==> src/rtl/bubble_sort_ctrl_pkg.sv <==
// Shared definitions for the bubble-sort RAM sequencer: default widths and
// the controller state encoding.
package bubble_sort_ctrl_pkg;

  localparam int DEF_ADDR_WIDTH = 12;
  localparam int DEF_DATA_WIDTH = 8;

  typedef enum logic [2:0] {
    S_IDLE  = 3'd0,
    S_CMP   = 3'd1,
    S_WR_LO = 3'd2,
    S_WR_HI = 3'd3,
    S_ADV   = 3'd4,
    S_FIN   = 3'd5
  } state_e;

endpackage

==> src/rtl/bubble_sort_ctrl_cmp_swap.sv <==
// Compare/swap operand holder for the bubble-sort sequencer.
// Captures the two RAM read words on load. gt is evaluated on the operands
// being captured, so the controller can branch in the same cycle. lo/hi give
// min/max of the held pair and are used as the write-back data.
module bubble_sort_ctrl_cmp_swap
  import bubble_sort_ctrl_pkg::*;
#(
  parameter int DATA_WIDTH = DEF_DATA_WIDTH
) (
  input  logic                  clk,
  input  logic                  rst,
  input  logic                  load,
  input  logic [DATA_WIDTH-1:0] rd_1,
  input  logic [DATA_WIDTH-1:0] rd_2,
  output logic                  gt,
  output logic [DATA_WIDTH-1:0] lo,
  output logic [DATA_WIDTH-1:0] hi
);

  logic [DATA_WIDTH-1:0] a_q, a_d;
  logic [DATA_WIDTH-1:0] b_q, b_d;

  // Next operand values: capture on load, otherwise hold.
  always_comb begin
    // NOTE: every always_comb output gets a default first so no path leaves it unassigned (no latch).
    a_d = a_q;
    b_d = b_q;
    if (load) begin
      a_d = rd_1;
      b_d = rd_2;
    end
  end

  // Operand registers with synchronous reset.
  always_ff @(posedge clk) begin
    // NOTE: sequential state uses non-blocking assignments so all flops update together at the edge.
    if (rst) begin
      a_q <= '0;
      b_q <= '0;
    end else begin
      a_q <= a_d;
      b_q <= b_d;
    end
  end

  // Unsigned compare of incoming pair; min/max of held pair.
  always_comb begin
    gt = (rd_1 > rd_2);
    lo = (a_q > b_q) ? b_q : a_q;
    hi = (a_q > b_q) ? a_q : b_q;
  end

endmodule

==> src/rtl/bubble_sort_ctrl.sv <==
// Bubble-sort sequencer for a dual-port RAM (two combinational read ports,
// one write port). Sorts RAM[0..len-1] ascending, in place, unsigned.
// Optional macro EARLY_EXIT_EN: finish as soon as a pass makes no swap.
// Without it, len-1 passes always run; the final RAM contents are the same.
module bubble_sort_ctrl
  import bubble_sort_ctrl_pkg::*;
#(
  parameter int ADDR_WIDTH = DEF_ADDR_WIDTH,
  parameter int DATA_WIDTH = DEF_DATA_WIDTH
) (
  input  logic                  clk,
  input  logic                  rst,
  input  logic                  start,
  input  logic [ADDR_WIDTH:0]   len,
  output logic                  busy,
  output logic                  done,
  output logic                  we,
  output logic [ADDR_WIDTH-1:0] read_addr_1,
  output logic [ADDR_WIDTH-1:0] read_addr_2,
  output logic [ADDR_WIDTH-1:0] write_addr,
  output logic [DATA_WIDTH-1:0] write_data,
  input  logic [DATA_WIDTH-1:0] read_data_1,
  input  logic [DATA_WIDTH-1:0] read_data_2
);

  localparam int CW = ADDR_WIDTH + 1;
  localparam logic [CW-1:0] ONE     = CW'(1);
  localparam logic [CW-1:0] TWO     = CW'(2);
  localparam logic [CW-1:0] MAX_LEN = {1'b1, {ADDR_WIDTH{1'b0}}};

  state_e          state_q, state_d;
  logic [CW-1:0]   len_q, len_d;
  logic [CW-1:0]   pass_q, pass_d;
  logic [CW-1:0]   j_q, j_d;
`ifdef EARLY_EXIT_EN
  logic            swapped_q, swapped_d;
`endif

  logic [CW-1:0]   len_clamped;
  logic [CW-1:0]   j_inc;
  logic [CW-1:0]   pass_limit;
  logic            gt;
  logic [DATA_WIDTH-1:0] lo, hi;

  // Operand capture happens in CMP; the swap data comes back as min/max.
  bubble_sort_ctrl_cmp_swap #(
    .DATA_WIDTH (DATA_WIDTH)
  ) u_cmp_swap (
    .clk  (clk),
    .rst  (rst),
    .load (state_q == S_CMP),
    .rd_1 (read_data_1),
    .rd_2 (read_data_2),
    .gt   (gt),
    .lo   (lo),
    .hi   (hi)
  );

  // Length clamp and loop-bound arithmetic, all at counter width.
  always_comb begin
    len_clamped = (len > MAX_LEN) ? MAX_LEN : len;
    j_inc       = j_q + ONE;
    pass_limit  = len_q - ONE - pass_q;
  end

  // Next-state and counter update.
  always_comb begin
    state_d   = state_q;
    len_d     = len_q;
    pass_d    = pass_q;
    j_d       = j_q;
`ifdef EARLY_EXIT_EN
    swapped_d = swapped_q;
`endif
    case (state_q)
      S_IDLE: begin
        if (start) begin
          len_d  = len_clamped;
          pass_d = '0;
          j_d    = '0;
`ifdef EARLY_EXIT_EN
          swapped_d = 1'b0;
`endif
          state_d = (len_clamped < TWO) ? S_FIN : S_CMP;
        end
      end
      S_CMP:   state_d = gt ? S_WR_LO : S_ADV;
      S_WR_LO: state_d = S_WR_HI;
      S_WR_HI: begin
`ifdef EARLY_EXIT_EN
        swapped_d = 1'b1;
`endif
        state_d = S_ADV;
      end
      S_ADV: begin
        if (j_inc < pass_limit) begin
          j_d     = j_inc;
          state_d = S_CMP;
        end else begin
          pass_d = pass_q + ONE;
          j_d    = '0;
`ifdef EARLY_EXIT_EN
          swapped_d = 1'b0;
`endif
          if (pass_q == len_q - TWO) begin
            state_d = S_FIN;
`ifdef EARLY_EXIT_EN
          end else if (!swapped_q) begin
            state_d = S_FIN;
`endif
          end else begin
            state_d = S_CMP;
          end
        end
      end
      S_FIN:   state_d = S_IDLE;
      default: state_d = S_IDLE;
    endcase
  end

  // State and counter registers, synchronous reset.
  always_ff @(posedge clk) begin
    if (rst) begin
      state_q   <= S_IDLE;
      len_q     <= '0;
      pass_q    <= '0;
      j_q       <= '0;
`ifdef EARLY_EXIT_EN
      swapped_q <= 1'b0;
`endif
    end else begin
      state_q   <= state_d;
      len_q     <= len_d;
      pass_q    <= pass_d;
      j_q       <= j_d;
`ifdef EARLY_EXIT_EN
      swapped_q <= swapped_d;
`endif
    end
  end

  // RAM-side outputs decoded from the registered state; idle values are zero.
  always_comb begin
    busy        = (state_q == S_CMP) || (state_q == S_WR_LO) ||
                  (state_q == S_WR_HI) || (state_q == S_ADV);
    done        = (state_q == S_FIN);
    we          = 1'b0;
    read_addr_1 = '0;
    read_addr_2 = '0;
    write_addr  = '0;
    write_data  = '0;
    case (state_q)
      S_CMP: begin
        read_addr_1 = j_q[ADDR_WIDTH-1:0];
        read_addr_2 = j_inc[ADDR_WIDTH-1:0];
      end
      S_WR_LO: begin
        we         = 1'b1;
        write_addr = j_q[ADDR_WIDTH-1:0];
        write_data = lo;
      end
      S_WR_HI: begin
        we         = 1'b1;
        write_addr = j_inc[ADDR_WIDTH-1:0];
        write_data = hi;
      end
      default: ;
    endcase
  end

endmodule
==> config.mk <==
export PLATFORM = ihp-sg13g2
export DESIGN_NAME = bubble_sort_ctrl
export DESIGN_NICKNAME = d
export VERILOG_FILES = /design/src/rtl/bubble_sort_ctrl_pkg.sv /design/src/rtl/bubble_sort_ctrl_cmp_swap.sv /design/src/rtl/bubble_sort_ctrl.sv
export SDC_FILE = /design/constraint.sdc
export NUM_CORES = 1
export LEC_CHECK = 0
export ABC_AREA = 1
export BUFFER_PORTS_ARGS = -buffer_cell sg13g2_buf_2
export CELL_PAD_IN_SITES_DETAIL_PLACEMENT = 0
export CELL_PAD_IN_SITES_GLOBAL_PLACEMENT = 2
export CORE_ASPECT_RATIO = 0.6
export CORE_MARGIN = 18
export CORE_UTILIZATION = 31
export CTS_CLUSTER_SIZE = 4
export DETAILED_ROUTE_END_ITERATION = 12
export HOLD_SLACK_MARGIN = 0.06
export PLACE_DENSITY = 0.76
export RECOVER_POWER = 100
export SLEW_MARGIN = 20
export SYNTH_ARGS = -nofsm -noshare
export SYNTH_HDL_FRONTEND = slang
export SYNTH_SLANG_ARGS = --single-unit
==> constraint.sdc <==
create_clock -name clk -period 2.1 [get_ports clk]
set_input_delay 0.63 -clock clk [delete_from_list [all_inputs] [get_ports clk]]
set_output_delay 0.63 -clock clk [all_outputs]
set_load 0.1 [all_outputs]
# Word-level counts from Yosys, hierarchy flattened

Index checks and enable logic that the tools add are counted.
W data, S select, Z words.

Bits in registers: 58
Bits of input ports: 32
Output and inout port bits: 47

$add $sub $neg: 5
$lt $le $gt $ge: 5
Equal/unequal tests: 8
Muxes and demuxes: 19
Reduce and logical (&&, ||, !) cells: 9

Operator list:

| cell                    | number |
|---|---|
| $mux W13                | 4 |
| $pmux W13 S2            | 2 |
| $add A13 B1 Y13 const B | 2 |
| $mux W12                | 2 |
| $pmux W12 S2            | 1 |
| $gt A8 B8 Y1            | 2 |
| $mux W8                 | 2 |
| $pmux W8 S2             | 1 |
| $mux W3                 | 5 |
| $pmux W3 S5             | 1 |
| $eq A13 B13 Y1          | 1 |
| $gt A13 B13 Y1 const B  | 1 |
| $lt A13 B13 Y1          | 1 |
| $lt A13 B2 Y1 const B   | 1 |
| $sub A13 B1 Y13 const B | 1 |
| $sub A13 B13 Y13        | 1 |
| $sub A13 B2 Y13 const B | 1 |
| $eq A3 B2 Y1 const B    | 2 |
| $eq A3 B3 Y1 const B    | 2 |
| $ne A2 B2 Y1 const B    | 2 |
| $reduce_and A2 Y1       | 2 |
| $eq A3 B1 Y1 const B    | 1 |
| $logic_not A3 Y1        | 1 |
| $logic_or A1 B1 Y1      | 3 |
| 4 further kinds         | 4 |

# Logic depth before layout (Yosys ltp)

Gate-level depths: netlist of run 1.

Word-level depth: 6
Gate-level depth with buffers: 30

# By module

A second synthesis of run 1 with hierarchy kept.

Cell total of the unflattened synthesis: 766
Area total of the unflattened synthesis: 8873.9 µm²

Modules (own cells, without submodules):

| module                    | instances | cells an instance | area each (µm²) |
|---|---|---|---|
| bubble_sort_ctrl          | 1         | 591               | 6698.5 |
| bubble_sort_ctrl_cmp_swap | 1         | 175               | 2175.3 |

# Least setup slack after synthesis of run 1

No wires, ideal clock.

Kind: reg2out
From: register state_q[2]
To: output port write_addr[10]
Data arrival time: 2.179 ns
Path slack: -0.709 ns
Cell stages (with the launch flop): 7
Cells stage by stage: dfrbpq_1 buf_1 nor2b_1 nand2_1 buf_1 buf_1 o21ai_1

Cells in the longest elaborated chain, start to end: 2
Elaborated cells on any way between the ends: 3
Classes of those cells: 2 x eq/ne; 1 x mux

RTL lines:

| what                     | RTL line                | text |
|---|---|---|
| start: declaration       | bubble_sort_ctrl.sv:31  | `state_e state_q, state_d;` |
| start signal: assignment | bubble_sort_ctrl.sv:132 | `state_q <= state_d;` |
| $eq A3 B2 Y1             | bubble_sort_ctrl.sv:152 | `case (state_q)` |
| $pmux W12 S2 (*)         | bubble_sort_ctrl.sv:152 |  |
| end: declaration         | bubble_sort_ctrl.sv:20  | `output logic [ADDR_WIDTH-1:0] write_addr,` |

Mark *: on every way between the ends. The rest lies on a longest branch, timed or not.

# Final worst setup path of run 1

From: register u_cmp_swap.b_q[7]
To: output port write_data[1]

Cells in the longest elaborated chain, start to end: 3
Elaborated cells on any way between the ends: 4
Classes of those cells: 1 x order compare; 3 x mux

RTL lines:

| what                              | RTL line                                                         | text |
|---|---|---|
| start: declaration                | bubble_sort_ctrl_cmp_swap.sv:21                                  | `logic [DATA_WIDTH-1:0] b_q, b_d;` |
| start signal: assignment          | bubble_sort_ctrl_cmp_swap.sv:39                                  | `b_q <= '0;` |
| start signal: assignment          | bubble_sort_ctrl_cmp_swap.sv:42                                  | `b_q <= b_d;` |
| $gt A8 B8 Y1 (*)                  | bubble_sort_ctrl_cmp_swap.sv:49, bubble_sort_ctrl_cmp_swap.sv:50 |  |
| $mux W8, on equally long branches | bubble_sort_ctrl_cmp_swap.sv:50, bubble_sort_ctrl_cmp_swap.sv:49 |  |
| $pmux W8 S2 (*)                   | bubble_sort_ctrl.sv:152                                          |  |
| end: declaration                  | bubble_sort_ctrl.sv:21                                           | `output logic [DATA_WIDTH-1:0] write_data,` |

Marks and branches as above.

==> impl_metrics.tcl, run 1 <==
set metrics [dict create \
    status "finished with violations" \
    violations "fanout limit, setup timing" \
    n_tap_cell 0 \
    cts.sinks 58 \
    seq_area_frac_synth 0.334 \
    synth_area_leaders "dfrbpq_1 33%, nand2_1 12%, a21oi_1 8.0%" \
    yosysMostFrequentCell "nand2_1" \
    yosysWarnings 1 \
    postCtsHoldBufs 0 \
    die_w_um 250 \
    diodes 0 \
    crit_path_cell_trace "inv_2 > nand2_2 > nand2_2 > nand4_1 > nor3_2 > nand2_1 > nand3_1 > o21ai_1 > buf_2 > buf_8 > buf_8 > o21ai_1 > nand2_2 > buf_16" \
    setup_viol 42 \
    finalCritPeriodShare 1.11 \
    wire_per_inst_um 23.8 \
    synth_xor_area_frac 0.0512 \
    metal2_usage 0.170 \
    drt_wl_total_mm 24.8 \
    vias 5505 \
    dp_hpwl_mm 19.9 \
    detail-route-antenna-nets 0 \
    synth_area_um2 8510 \
    drc 0 \
    cts_max_path_buffers 2 \
    final.min_clock_period_ns 2.34 \
    grt_max_degree 17 \
    cap_violations 0 \
    place_congestion 0.451 \
    drive_gt1_frac 0.291 \
    fp-row-count 33 \
    drt_iter0_markers 269 \
    cts-buffers-inserted 17 \
    seqCellArea_um2 2870 \
    p_per_area_nw_per_um2 343 \
    nets 1072 \
    place_inst 954 \
    core_um2 26600 \
    finalWorstSetupSlack_ns -0.235 \
    start_util 0.319 \
    io_buffers 78 \
    drv_slew 0 \
    power.leakage_uw 0.936 \
    synth_compound_area_frac 0.165 \
    critPathMaxFanout 6 \
    synth_comb_area_leader "simple AND/OR/NAND/NOR gates" \
    hold_violations 0 \
    synth_top_cell_area_share 0.334 \
    ys_types 31 \
    fmax_mhz 428 \
    track_usage 0.0802 \
    clk_pin_slew_ns 0.03 \
    synthMuxAreaShare 0 \
    min_path_type "reg -> reg" \
    grt_pass1_wl_mm 37.6 \
    area_growth_pct 58.1 \
    avgSynthCellArea_um2 11.7 \
    dieHeight_um 164 \
    tightestPinTransition_ns 0.422 \
    first_global_vias 5639 \
    clk_latency_ns 0.29 \
    synth_ff_type "dfrbpq_1" \
    peakVddDrop_mv 5.91 \
    drt-pass1-iter-count 5 \
    multi_input_area_um2 5170 \
    cp-start-kind "register" \
    ys_ff_latch 58 \
    crit_family "simple AND/OR/NAND/NOR gates" \
    cts_tree "done" \
    cp_num_buf_inv 5 \
    pre_cts_ws_ns -0.141 \
    path_class "reg -> out" \
    root_buffer "buf_8" \
    grtUsagemetal3 0.152 \
    max_stage_delay_ns 0.20 \
    grt_setup_unrepaired "yes" \
    cp_data_required_time_ns 1.47 \
    grt_use_metal4 0 \
    endpoint_kind "output pin" \
    tns_ns -5.25 \
    synth_area_leader_cell "dfrbpq_1" \
    slew_headroom 0.832 \
    antenna_found_initial 0 \
    vias_per_cell 5.27 \
    fin_cells 1044 \
    syn_inst 729 \
    cp_slowest_cell "dfrbpq_2" \
    overflow 0 \
    netlist_top_cells_count "139 x nand2_1, 100 x inv_1, 88 x nor2_1" \
    io_pins 79 \
    drv_fanout 1 \
    finClkSkew_ns 0.00538 \
    top_usage_layer "Metal2" \
    arrival_ns 1.71 \
    yosys.area_share.simple 0.348 \
    die-area_um2 41100 \
    nFillCells 1607 \
    cpMostUsedCell "nand2_2" \
    h-tree-depth 4 \
]
-- layer usage --
| layer | vias up | wire [µm] | share of wire |
|---|---|---|---|
| Metal5 | - | 26 | 0.0010 |
| Metal1 | 2926 | - | - |
| Metal2 | 2482 | 11500 | 0.46 |
| Metal4 | 4 | 384 | 0.015 |
| Metal3 | 93 | 12900 | 0.52 |
-- area by class of cell --
class / instances / share of cell area
Inverter: 106 / 0.0463
Tie cell: 58 / 0.0313
Clock inverter: 6 / 0.00243
Multi-Input combinational cell: 536 / 0.385
Timing Repair Buffer: 263 / 0.267
Clock buffer: 17 / 0.0557
Sequential cell: 58 / 0.213
-- per-stage QoR --
stage          hold slack, ns  instance area, µm²   util  power [µW]
2_1_floorplan           0.283                9020      -        2390
3_3_place_gp            0.296               11500  0.432        2750
3_5_place_dp            0.307               11500  0.432        2760
4_1_cts                 0.312               12900  0.484        4480
5_1_grt                 0.334               13500  0.505        4820
6_report                0.320               13500  0.505        4610
-- path summary, 6_finish.rpt --
check / from / end / slack [ns] / depth (start not counted)
setup / recovery: u_cmp_swap.b_q[7]$_SDFFE_PP0P_ / write_data[1] / -0.24 / 14
hold / removal: j_q[6]$_SDFFE_PP0P_ / j_q[6]$_SDFFE_PP0P_ / 0.32 / 2
setup reg to reg: len_q[1]$_SDFFE_PP0P_ / pass_q[8]$_SDFFE_PP0P_ / -0.15 / 30
hold reg to reg: j_q[6]$_SDFFE_PP0P_ / j_q[6]$_SDFFE_PP0P_ / 0.32 / 2
-- power by group --
group | internal [µW] | switching (µW) | total, µW
sequential | 1630 | 61.6 | 1690
clock | 1150 | 453 | 1600
combinational | 590 | 727 | 1320
-- kinds of logic after synthesis --
logic type | Yosys count
AOI/OAI and AO/OA | 150
xor gates and xnor gates | 30
buffers and inverters | 134
DFF | 58
other | 1
and+or+nand+nor | 356
-- registers in the layout (all words and copies together) (netlist names) --
name	cells
u_cmp_swap.b_q	8
pass_q	13
len_q	13
state_q	3
j_q	13
u_cmp_swap.a_q	8
-- worst reg2reg max path: cells and delay by family, from the launching register on --
kind,cells,stage delay [ns]
simple gates,24,1.47
buf+inv,5,0.40
flops,1,0.21
compound gates,1,0.05
-- cells in the final DEF (no fill, tap or decap) --
cell	n
buf_1	147
nand2_1	108
inv_1	93
nor2_1	65
nand2_2	62
tiehi	58
buf_2	57
o21ai_1	56
a21oi_1	50
buf_16	47
dfrbpq_1	43
nand3_1	38
nor2_2	30
xnor2_1	25
a21oi_2	25
buf_8	22
inv_2	16
dfrbpq_2	15
a22oi_1	14
nor2b_2	11
nand2b_1	10
nor2b_1	7
buf_4	7
nor3_1	6
xor2_1	5
nor3_2	4
and2_2	4
inv_4	3
nand4_1	3
a21o_1	3
nor4_1	3
nand3b_1	2
a221oi_1	2
nor4_2	1
and4_1	1
or2_1	1
-- what timing repair did --
item / 4_1_cts / 5_1_grt
gates resized for setup: 85 / 75
setup buffers: 37 / 40
pin swaps: 38 / 35
setup endpoints to repair: 50 / 67
Power figures use the tool's default switching activity.
==> run 2: changes to the inputs <==
==> constraint.sdc (replaced) <==
create_clock -name clk -period 2.1 [get_ports clk]
set_input_delay 0.21 -clock clk [delete_from_list [all_inputs] [get_ports clk]]
set_output_delay 0.21 -clock clk [all_outputs]
set_load 0.1 [all_outputs]
==> impl_metrics.tcl, run 2 (same netlist as run 1, synthesis figures left out) <==
set metrics [dict create \
    tightestPinTransition_ns 0.436 \
    first_global_vias 5574 \
    metal2Wirelength_mm 10.7 \
    finalCritPeriodShare 1.01 \
    path_class "reg -> reg" \
    die_w_um 250 \
    power.leakage_uw 0.985 \
    crit_family "simple AND/OR/NAND/NOR gates" \
    tns_ns -0.118 \
    antenna_found_initial 0 \
    drt_iter0_markers 200 \
    root_buffer "buf_8" \
    area_growth_pct 37.2 \
    whs_ns 0.112 \
    cts.sinks 58 \
    p_int_uw 3230 \
    diodes 0 \
    arrival_ns 2.29 \
    h-tree-depth 4 \
    io_pins 79 \
    dr_wl_metal4_um 325 \
    slew_headroom 0.826 \
    vias_per_cell 5.24 \
    dp_hpwl_mm 19.1 \
    overflow 0 \
    wire_per_inst_um 23.2 \
    wl_metal3_mm 12.1 \
    start_util 0.319 \
    min_path_type "in -> reg" \
    final_common_cell "buf_1" \
    nets 1025 \
    max_stage_delay_ns 0.20 \
    track_usage 0.0762 \
    clk_pin_slew_ns 0.03 \
    endpoint_kind "register" \
    n_tap_cell 0 \
    io_buffers 78 \
    cpMostUsedCell "nand2_2" \
    sw_frac_of_total 0.268 \
    cp_slowest_cell "dfrbpq_2" \
    cap_violations 0 \
    status "finished with violations" \
    vias 5220 \
    drc 0 \
    grt_pass1_wl_mm 35.8 \
    hold_violations 0 \
    grt_max_degree 17 \
    place_area_um2 10300 \
    fp-row-count 33 \
    detail-route-antenna-nets 0 \
    critPathMaxFanout 5 \
    peakVddDrop_mv 18.7 \
    violations "fanout limit, setup timing" \
    final_core_util 0.438 \
    clkPwrFrac 0.364 \
    power.total_uw 4410 \
    grt_setup_unrepaired "yes" \
    finClkSkew_ns 0.00523 \
    die-area_um2 41100 \
    cts_tree "done" \
    drive_gt1_frac 0.202 \
    fin_area_um2 11700 \
    drt_wl_total_mm 23.1 \
    cp-start-kind "register" \
    cp_data_required_time_ns 2.27 \
    setup_viol 16 \
    cts-buffers-inserted 17 \
    topRoutingLayerUsed "Metal4" \
    cp_num_buf_inv 4 \
    clk_latency_ns 0.30 \
    place_congestion 0.454 \
    p_sw_uw 1180 \
    combPwrFrac 0.252 \
    reg.largest.list "j_q: 13 flops, len_q: 13 flops, pass_q: 13 flops" \
    drv_fanout 1 \
    drt-pass1-iter-count 4 \
    finalWorstSetupSlack_ns -0.0210 \
    layout_common_cells "145 x buf_1, 112 x nand2_1, 104 x inv_1, 86 x nor2_1, 62 x a21oi_1" \
    core_um2 26600 \
    drv_slew 0 \
    p_seq_frac 0.384 \
    fmax_mhz 471 \
    dieHeight_um 164 \
    cts_max_path_buffers 2 \
    final.min_clock_period_ns 2.12 \
    p_per_area_nw_per_um2 378 \
]
run 2: path summary, 6_finish.rpt:
check / slack (ns) / endpoint / startpoint / depth (start not counted)
setup reg to reg: -0.02 / j_q[1]$_SDFFE_PP0P_ / len_q[0]$_SDFFE_PP0P_ / 29
hold / removal: 0.11 / u_cmp_swap.b_q[3]$_SDFFE_PP0P_ / read_data_2[3] / 3
hold reg to reg: 0.31 / j_q[6]$_SDFFE_PP0P_ / j_q[6]$_SDFFE_PP0P_ / 2
setup / recovery: -0.02 / j_q[1]$_SDFFE_PP0P_ / len_q[0]$_SDFFE_PP0P_ / 29
run 2: worst register-to-register path: cells and delay by family (launching register included):
family	cells	stage delay [ns]
flops	1	0.20
compound gates	2	0.18
simple gates	23	1.30
buf+inv	4	0.33
run 2: what timing repair did:
| item | in CTS | in global routing |
|---|---|---|
| setup endpoints to repair | 35 | 41 |
| hold buffers | 0 | 0 |
| gates resized for setup | 29 | 65 |
| pin swaps | 7 | 18 |
| setup buffers | 13 | 15 |
run 2: power groups by stage:
stage / clock network (µW) / registers (µW) / logic (µW)
4_1_cts: 1630 / 1690 / 1060
6_report: 1610 / 1690 / 1110
5_1_grt: 1680 / 1700 / 1240
3_3_place_gp: 0 / 1700 / 1000
3_5_place_dp: 0 / 1700 / 1010
2_1_floorplan: 0 / 1680 / 706
run 2: layer usage:
metal,up-vias,global-route usage
Metal1,2844,-
Metal3,62,0.146
Metal2,2314,0.159
Metal5,-,0
Metal4,0,0.000217
run 2: through the flow:
step / setup WS [ns] / cells
final: -0.0210 / 997
after global routing: -0.294 / 997
after CTS: -0.0349 / 983
after detailed placement: -0.129 / 947
after global placement: -0.101 / 947
after floorplan: 0.0662 / 786
run 2: cell type report:
type                       count  area, µm²
sequential                    58       2860
timing repair buffer         216       2010
tie                           58        421
fill                        1769      15000
inverter                     106        599
clock inverter                 6       32.7
clock buffer                  17        749
multi-input combinational    536       5010
